$ cat config.mk
export PLATFORM = asap7
export DESIGN_NAME = ps2_key_matrix
export DESIGN_NICKNAME = d
export VERILOG_FILES = /design/src/rtl/ps2_pkg.sv /design/src/rtl/ps2_keymap.sv /design/src/rtl/ps2_key_matrix.sv
export SDC_FILE = /design/constraint.sdc
export NUM_CORES = 1
export LEC_CHECK = 0
export BUFFER_PORTS_ARGS = -buffer_cell BUFx2_ASAP7_75t_R
export CAP_MARGIN = 15
export CELL_PAD_IN_SITES_DETAIL_PLACEMENT = 0
export CELL_PAD_IN_SITES_GLOBAL_PLACEMENT = 1
export CORE_MARGIN = 1.5
export CORE_UTILIZATION = 35
export CORNER = WC
export DETAILED_ROUTE_END_ITERATION = 12
export GPL_TIMING_DRIVEN = 0
export HOLD_SLACK_MARGIN = 5.0
export PLACE_DENSITY_LB_ADDON = 0.08
export RECOVER_POWER = 50
export SLEW_MARGIN = 25
export SYNTH_ARGS = -nofsm -noshare
export SYNTH_HDL_FRONTEND = slang
export SYNTH_SLANG_ARGS = --single-unit
$ cat constraint.sdc
# times in ps, capacitances in fF
create_clock -name clk -period 1445 [get_ports clk]
set_input_delay 289 -clock clk [delete_from_list [all_inputs] [get_ports clk]]
set_output_delay 289 -clock clk [all_outputs]
set_load 2 [all_outputs]
$ cat src/rtl/ps2_pkg.sv
// Shared constants, keymap entry type and frame FSM states for the PS/2 keyboard receiver.
package ps2_pkg;

    localparam logic [7:0] CODE_E0 = 8'hE0;
    localparam logic [7:0] CODE_F0 = 8'hF0;
    localparam logic [7:0] CODE_E1 = 8'hE1;

    localparam logic [7:0] CODE_BAT_OK   = 8'hAA;
    localparam logic [7:0] CODE_BAT_FAIL = 8'hFC;
    localparam logic [7:0] CODE_OVR_00   = 8'h00;
    localparam logic [7:0] CODE_OVR_FF   = 8'hFF;

    // Bytes following E1 in the Pause make sequence.
    localparam int PAUSE_SKIP = 7;

    typedef struct packed {
        logic       hit;
        logic       is_mod;
        logic [7:0] idx;
    } key_entry_t;

    typedef enum logic [1:0] {IDLE, SHIFT, CHECK} frame_state_t;

    function automatic key_entry_t key_mat(input logic [7:0] idx);
        return '{hit: 1'b1, is_mod: 1'b0, idx: idx};
    endfunction

    function automatic key_entry_t key_mod(input logic [7:0] idx);
        return '{hit: 1'b1, is_mod: 1'b1, idx: idx};
    endfunction

    function automatic logic is_reset_code(input logic [7:0] code);
        return (code == CODE_BAT_OK) || (code == CODE_BAT_FAIL) ||
               (code == CODE_OVR_00) || (code == CODE_OVR_FF);
    endfunction

endpackage

$ cat src/rtl/ps2_keymap.sv
// Micro-80 8x7 keymap: {ext, scan code} -> matrix bit (row*7+col) or modifier line.
module ps2_keymap
    import ps2_pkg::*;
(
    input  logic [8:0] key,
    output key_entry_t entry
);

    always_comb begin
        case (key)
            9'h045: entry = key_mat(8'd0);   // 0
            9'h016: entry = key_mat(8'd1);   // 1
            9'h01E: entry = key_mat(8'd2);   // 2
            9'h026: entry = key_mat(8'd3);   // 3
            9'h025: entry = key_mat(8'd4);   // 4
            9'h02E: entry = key_mat(8'd5);   // 5
            9'h036: entry = key_mat(8'd6);   // 6
            9'h03D, 9'h06C: entry = key_mat(8'd7);   // 7, keypad 7
            9'h03E, 9'h075: entry = key_mat(8'd8);   // 8, keypad 8
            9'h046, 9'h07D: entry = key_mat(8'd9);   // 9, keypad 9
            9'h01C: entry = key_mat(8'd10);  // A
            9'h032: entry = key_mat(8'd11);  // B
            9'h021: entry = key_mat(8'd12);  // C
            9'h023: entry = key_mat(8'd13);  // D
            9'h024: entry = key_mat(8'd14);  // E
            9'h02B: entry = key_mat(8'd15);  // F
            9'h034: entry = key_mat(8'd16);  // G
            9'h033: entry = key_mat(8'd17);  // H
            9'h043: entry = key_mat(8'd18);  // I
            9'h03B: entry = key_mat(8'd19);  // J
            9'h042: entry = key_mat(8'd20);  // K
            9'h04B: entry = key_mat(8'd21);  // L
            9'h03A: entry = key_mat(8'd22);  // M
            9'h031: entry = key_mat(8'd23);  // N
            9'h044: entry = key_mat(8'd24);  // O
            9'h04D: entry = key_mat(8'd25);  // P
            9'h015: entry = key_mat(8'd26);  // Q
            9'h02D: entry = key_mat(8'd27);  // R
            9'h01B: entry = key_mat(8'd28);  // S
            9'h02C: entry = key_mat(8'd29);  // T
            9'h03C: entry = key_mat(8'd30);  // U
            9'h02A: entry = key_mat(8'd31);  // V
            9'h01D: entry = key_mat(8'd32);  // W
            9'h022: entry = key_mat(8'd33);  // X
            9'h035: entry = key_mat(8'd34);  // Y
            9'h01A: entry = key_mat(8'd35);  // Z
            9'h029: entry = key_mat(8'd36);  // Space
            9'h05A: entry = key_mat(8'd37);  // Enter
            9'h070: entry = key_mat(8'd38);  // keypad 0
            9'h069: entry = key_mat(8'd39);  // keypad 1
            9'h072: entry = key_mat(8'd40);  // keypad 2
            9'h07A: entry = key_mat(8'd41);  // keypad 3
            9'h06B: entry = key_mat(8'd42);  // keypad 4
            9'h073: entry = key_mat(8'd43);  // keypad 5
            9'h074: entry = key_mat(8'd44);  // keypad 6
            9'h00D: entry = key_mat(8'd45);  // Tab
            9'h076: entry = key_mat(8'd46);  // Esc
            9'h04E: entry = key_mat(8'd47);  // Minus
            9'h049: entry = key_mat(8'd48);  // Period
            9'h16B: entry = key_mat(8'd49);  // Left
            9'h174: entry = key_mat(8'd50);  // Right
            9'h175: entry = key_mat(8'd51);  // Up
            9'h172: entry = key_mat(8'd52);  // Down
            9'h16C: entry = key_mat(8'd53);  // Home
            9'h15A: entry = key_mat(8'd54);  // keypad Enter
            9'h012, 9'h059: entry = key_mat(8'd55);  // Shift (both)
            9'h066: entry = key_mod(8'd0);   // Backspace -> RUS
            9'h007: entry = key_mod(8'd1);   // F12 -> US
            9'h014, 9'h114: entry = key_mod(8'd2);   // Ctrl -> SS
            default: entry = '0;
        endcase
    end

endmodule

$ cat src/rtl/ps2_key_matrix.sv
// PS/2 receiver with prefix decoding and an active-low key matrix scanned by the
// emulated machine's PPI.
module ps2_key_matrix
    import ps2_pkg::*;
#(
    parameter int SAMPLE_DIV    = 250,
    parameter int TIMEOUT_TICKS = 4000,
    parameter int ROWS          = 8,
    parameter int COLS          = 7,
    parameter int MODS          = 3
) (
    input  logic            clk,
    input  logic            rst,
    input  logic            ps2_clk,
    input  logic            ps2_dat,
    input  logic [ROWS-1:0] row_sel,
    output logic [COLS-1:0] col_out,
    output logic [MODS-1:0] mod_out,
    output logic            code_valid,
    output logic [7:0]      code_byte,
    output logic            frame_err
);

    localparam int NKEYS = ROWS * COLS;
    localparam int DIV_W = $clog2(SAMPLE_DIV + 1);
    localparam int TO_W  = $clog2(TIMEOUT_TICKS + 1);

    logic [1:0]       clk_sync, dat_sync;
    logic             clk_prev;
    logic [DIV_W-1:0] div_cnt;
    logic             tick, fall;

    frame_state_t     state;
    logic [10:0]      frame;
    logic [3:0]       bit_cnt;
    logic [TO_W-1:0]  to_cnt;
    logic             ext, brk;
    logic [2:0]       skip;
    logic [NKEYS-1:0] kr;

    logic [7:0]       data;
    logic             frame_ok;
    key_entry_t       entry;

    // NOTE: sequential state uses non-blocking assignments so every flop samples pre-edge values.
    always_ff @(posedge clk) begin
        if (rst) begin
            clk_sync <= 2'b11;
            dat_sync <= 2'b11;
            div_cnt  <= '0;
            clk_prev <= 1'b1;
        end else begin
            clk_sync <= {clk_sync[0], ps2_clk};
            dat_sync <= {dat_sync[0], ps2_dat};
            div_cnt  <= tick ? '0 : div_cnt + DIV_W'(1);
            if (tick)
                clk_prev <= clk_sync[1];
        end
    end

    assign tick = (div_cnt == DIV_W'(SAMPLE_DIV - 1));
    assign fall = tick && clk_prev && !clk_sync[1];

    // Frame is shifted in from the top: after 11 bits, bit0=start, [8:1]=data, 9=parity, 10=stop.
    assign data     = frame[8:1];
    assign frame_ok = !frame[0] && frame[10] && (^frame[9:1]);

    ps2_keymap u_keymap (
        .key   ({ext, data}),
        .entry (entry)
    );

    // NOTE: the key matrix is a flop vector, not a RAM, so it takes the reset like any register.
    always_ff @(posedge clk) begin
        if (rst) begin
            state      <= IDLE;
            frame      <= '0;
            bit_cnt    <= '0;
            to_cnt     <= '0;
            ext        <= 1'b0;
            brk        <= 1'b0;
            skip       <= '0;
            kr         <= '1;
            mod_out    <= '1;
            code_valid <= 1'b0;
            code_byte  <= '0;
            frame_err  <= 1'b0;
        end else begin
            code_valid <= 1'b0;
            frame_err  <= 1'b0;
            case (state)
                IDLE: begin
                    if (fall && !dat_sync[1]) begin
                        frame   <= {dat_sync[1], 10'b0};
                        bit_cnt <= 4'd1;
                        to_cnt  <= '0;
                        state   <= SHIFT;
                    end
                end
                SHIFT: begin
                    if (fall) begin
                        frame   <= {dat_sync[1], frame[10:1]};
                        bit_cnt <= bit_cnt + 4'd1;
                        to_cnt  <= '0;
                        if (bit_cnt == 4'd10)
                            state <= CHECK;
                    end else if (tick) begin
                        if (to_cnt == TO_W'(TIMEOUT_TICKS - 1)) begin
                            frame_err <= 1'b1;
                            state     <= IDLE;
                        end else begin
                            to_cnt <= to_cnt + TO_W'(1);
                        end
                    end
                end
                CHECK: begin
                    state <= IDLE;
                    if (!frame_ok) begin
                        frame_err <= 1'b1;
                    end else begin
                        code_byte  <= data;
                        code_valid <= 1'b1;
                        if (skip != 3'd0) begin
                            skip <= skip - 3'd1;
                        end else if (data == CODE_E0) begin
                            ext <= 1'b1;
                        end else if (data == CODE_F0) begin
                            brk <= 1'b1;
                        end else if (data == CODE_E1) begin
                            skip <= 3'(PAUSE_SKIP);
                        end else if (is_reset_code(data)) begin
                            kr      <= '1;
                            mod_out <= '1;
                            ext     <= 1'b0;
                            brk     <= 1'b0;
                        end else begin
                            // Out-of-range indices fall through both loops untouched.
                            if (entry.hit && entry.is_mod) begin
                                for (int i = 0; i < MODS; i++)
                                    if (int'(entry.idx) == i) mod_out[i] <= brk;
                            end else if (entry.hit) begin
                                for (int i = 0; i < NKEYS; i++)
                                    if (int'(entry.idx) == i) kr[i] <= brk;
                            end
                            ext <= 1'b0;
                            brk <= 1'b0;
                        end
                    end
                end
                default: state <= IDLE;
            endcase
        end
    end

    // NOTE: col_out gets its default first, so no path through the loops can infer a latch.
    always_comb begin
        col_out = '1;
        for (int r = 0; r < ROWS; r++)
            for (int c = 0; c < COLS; c++)
                if (!row_sel[r])
                    col_out[c] = col_out[c] & kr[r*COLS + c];
    end

endmodule

# Yosys cells after proc, flatten, opt, wreduce, memory -nomap -nowiden
# Cells that the tools add are included.
# totals
register_bits	116
inputBits	12
output_inout_bits	20
wordCells	572
# classes
addsub	4
eq_ne	142
mux	149
bitwise	54
reduce_logical	150
# ops
operator	count
case mux 10 bit (59 select lines)	1
AND reduction 9 bit	56
== test 9 x 6 -> 1 bit, second input constant	23
== test 9 x 7 -> 1 bit, second input constant	23
== test 8 x 7 -> 1 bit, second input constant	24
two-way mux 56 bit	3
== test 8 x 6 -> 1 bit, second input constant	16
two-way mux 1 bit	121
nonzero test 2 bit	60
== test 9 x 5 -> 1 bit, second input constant	9
== test 8 x 5 -> 1 bit, second input constant	8
== test 9 bit, second input constant	7
== test 8 bit, second input constant	7
bitwise AND 1 bit	49
two-way mux 12 bit	4
== test 8 x 4 -> 1 bit, second input constant	4
case mux 12 bit (2 select lines)	1
AND reduction 8 bit	3
two-way mux 11 bit	2
case mux 11 bit (2 select lines)	1
two-way mux 3 bit	6
== test 8 x 3 -> 1 bit, second input constant	2
zero test 8 bit	2
inequality test 2 bit, second input constant	8
other kinds (29)	59

# Logic depth before layout (Yosys ltp)
# logic_depth
word_depth	15
depth_mapped	13
ltp_nobuf	8

# By module
# From an unflattened synthesis, not the netlist that was laid out.
# unflattened
cells_unflattened	908
hier_area_um2	112.120
# modules_own_cells
module	n_inst	cells_per_inst	area_each_um2	seq_area_each_um2
ps2_key_matrix	1	748	96.170	33.826
ps2_keymap	1	160	15.951	0.000

# Least setup slack after synthesis
# OpenSTA, ideal clock, no wires.
# synth_path
path_kind	input to output
startpoint	input row_sel[7]
endpoint	output col_out[1]
arrival_time_ps	424.7
t_required_ps	1156.0
slack_ps	731.3
stages	4
n_path_buf	0
path_cell_list	INVx1 -> AO22x1 -> AO221x1 -> NOR2x1
# synth_via
elab_chain_cells	1
# synth_lines
element	line_no	source
start, declared	ps2_key_matrix.sv:16	input logic [ROWS-1:0] row_sel,
two-way mux 1 bit	ps2_key_matrix.sv:160	if (!row_sel[r])
end, declared	ps2_key_matrix.sv:17	output logic [COLS-1:0] col_out,
# Every way passes these cells.

# Final worst setup path
# layout_path
startpoint	input row_sel[4]
endpoint	output col_out[5]
# layout_via
elab_chain_cells	7
# layout_lines
element	line_no	source
two-way mux 1 bit *	ps2_key_matrix.sv:160	
bitwise AND 1 bit	ps2_key_matrix.sv:161	col_out[c] = col_out[c] & kr[r*COLS + c];
two-way mux 1 bit *	ps2_key_matrix.sv:160	
bitwise AND 1 bit	ps2_key_matrix.sv:161	
two-way mux 1 bit *	ps2_key_matrix.sv:160	
bitwise AND 1 bit	ps2_key_matrix.sv:161	
two-way mux 1 bit *	ps2_key_matrix.sv:160	
# Mark *: on every way between the ends. The rest lies on a longest branch, timed or not.

==> flow_summary.ini <==
[placed_design]
port_buffers = 31
gp_congestion = 0.589
dp_cells = 1122
dp.final_hpwl_mm = 2.68

[critical_path]
crit_top_cell = BUFx2
crit_family = compound AO/OA/AOI/OAI gates
worstPathArrival_ps = 505
crit_buf_inv = 3
crit_type = in -> out
setup.worst_path.end_class = primary output
crit_required_ps = 1156
start_kind = input port
critical_path_peak_fanout = 7
max_stage_delay_ps = 61
cpMaxStageDelayCell = AO22x1
crit_chain = BUFx2 > INVx1 > AO22x1 > AO221x1 > NOR2x1 > BUFx2

[finish]
nNetsFinal = 1019
layout-drive-gt1-share_pct = 32.7
final_common_cell = DFFHQNx1
syn_to_final_growth_pct = 11.4
diodes = 0
finalNonFillerCells = 1154
nFillCells = 1696
layout_common_cells = DFFHQNx1 (116), NAND2x1 (101), BUFx2 (89)

[sta]
worstMarginPinSlew_ps = 139
fmax_ghz = 1.26
final_hold_viol_count = 0
fin_tns_setup_ps = 0
finalCritPeriodShare_pct = 55.0
setup_violations = 0
grt_setup_unrepaired = false
finClkSkew_ps = 8.68
min_period_ps = 794
final_max_slew_viol_count = 0
slew_headroom_pct = 56.4

[routing]
m3_length_mm = 1.58
dr.pass1.iters = 4
wl_m4_um = 269
m2_length_mm = 1.57
first_iter_violations = 193
viasPerCell = 8.11
detail-route-antenna-nets = 0
via_count = 9355
drc = 0
wire_per_inst_um = 3.02
wl_mm = 3.49

[logic_synthesis]
synth.avg_cell_area_um2 = 0.121
async_flop_share_pct = 0
syn-instance-count = 957
yosys_warnings = 1
ys_seq_area_share_pct = 29.1
synth_seq_cells = 116
synthFlopType = DFFHQNx1
syn-cell-area_um2 = 116
synth_cell_types = 46
syn-num-nets = 969

[global_routing]
grt_max_degree = 17
grt_first_pass_wirelength_mm = 5.07
grtUsageTotal_pct = 9.24
grt_pass1_vias = 8323
grt-ovfl-total = 0

[clock_tree]
clock_latency_ps = 127
hold_buffers = 0
cts_htree_levels = 4
cts_resized = 0
tritoncts = done
cts_buffer_depth = 2
root_buffer = BUFx4
postCtsSetupRepairBufs = 0
path_clk_slew_ps = 22
numCtsBuffers = 17
cts.sinks = 116

[pwr]
peakVddDrop_mv = 0.738
powerDensity_nw_per_um2 = 1460
p_leak_nw = 1900

[run]
drv_cap = 0

[min_path]
hold_path_class = reg -> reg

[floorplan]
die_x_um = 21.2
dieArea_um2 = 450
fp.dieH_um = 21.2
fp-row-count = 67
coreArea_um2 = 329
start_util_pct = 35.3
pin_count = 32

[status]
status = complete, no violations
## through the flow
stage	area (um2)	hold WS, ps	utilization (%)	power (mW)	setup WS (ps)
final	129	59.7	39.3	0.189	651
after detailed placement	122	66.8	37.1	0.0834	651
after global placement	122	66.4	37.1	0.0834	650
after global routing	129	62.3	39.3	0.193	642
after floorplan	116	64.3	-	0.0820	731
after CTS	130	60.0	39.3	0.190	650
## report_power, final
group / switching, mW / total (mW) / leakage, nW / internal (mW)
logic: 0.00258 / 0.00512 / 1420 / 0.00112
clock network: 0.0366 / 0.108 / 137 / 0.0712
registers: 0.000287 / 0.0757 / 345 / 0.0751
total: 0.0395 / 0.189 / 1900 / 0.147
## state kept, by name (all words and copies together), names as in the netlist, 2 cells and up
register,cells
skip,3
state,2
div_cnt,8
dat_sync,2
code_byte,8
kr,56
to_cnt,12
bit_cnt,4
frame,11
clk_sync,2
mod_out,3
## Yosys cell counts (all sizes together), types with 19 or more instances
| cell | number | area share, % |
|---|---|---|
| AND2 | 68 | 5.1 |
| AND3 | 29 | 2.2 |
| AND4 | 35 | 3.1 |
| AO21 | 79 | 6.0 |
| AO22 | 19 | 2.1 |
| BUF | 83 | 6.4 |
| DFFHQN | 116 | 29 |
| INV | 64 | 2.5 |
| NAND2 | 101 | 7.6 |
| NOR2 | 32 | 2.5 |
| OA21 | 47 | 4.1 |
| OA211 | 21 | 2.1 |
| OAI21 | 31 | 3.1 |
| OR2 | 19 | 1.4 |
| OR3 | 60 | 4.5 |
| OR4 | 30 | 2.6 |
## cell type report
class	count	area (um2)	share of cell area, %
Buffer	83	7.29	5.64
Inverter	64	2.93	2.27
Clock buffer	25	5.93	4.59
Timing Repair Buffer	31	2.26	1.75
Tap cell	134	3.91	3.02
Clock inverter	7	1.31	1.01
Multi-Input combinational cell	694	71.9	55.6
Sequential cell	116	33.8	26.1
## per-layer routing
layer  vias up  GRT usage (%)  share of wire (%)
M6           0              0                  0
M1        3548              -                  -
M3         523           17.2                 45
M4          56           2.76                7.7
M5           0           1.78                1.9
M7           -              0                  0
M2        5228           23.3                 45
## cell families after synthesis
family | synth area share, %
AO/OA/AOI/OAI | 27.4
flip-flops | 29.1
AND/OR/NAND/NOR | 33.1
XOR/XNOR | 1.38
buffers and inverters | 8.93
## worst reg2reg max path: cells and delay by family (launching register included)
family                 cells  stage delay, ps
buffers and inverters      4             223
AO/OA/AOI/OAI              4             185
flip-flops                 1              86
AND/OR/NAND/NOR            4             230
## path summary, 6_finish.rpt
path / start / to / slack [ps] / cells past startpoint
max reg2reg: frame[4] / kr[10] / 712 / 12
min: dat_sync[0] / dat_sync[1] / 60 / 1
max: row_sel[4] / col_out[5] / 651 / 6
min reg2reg: dat_sync[0] / dat_sync[1] / 60 / 1
Power figures use the tool's default switching activity.
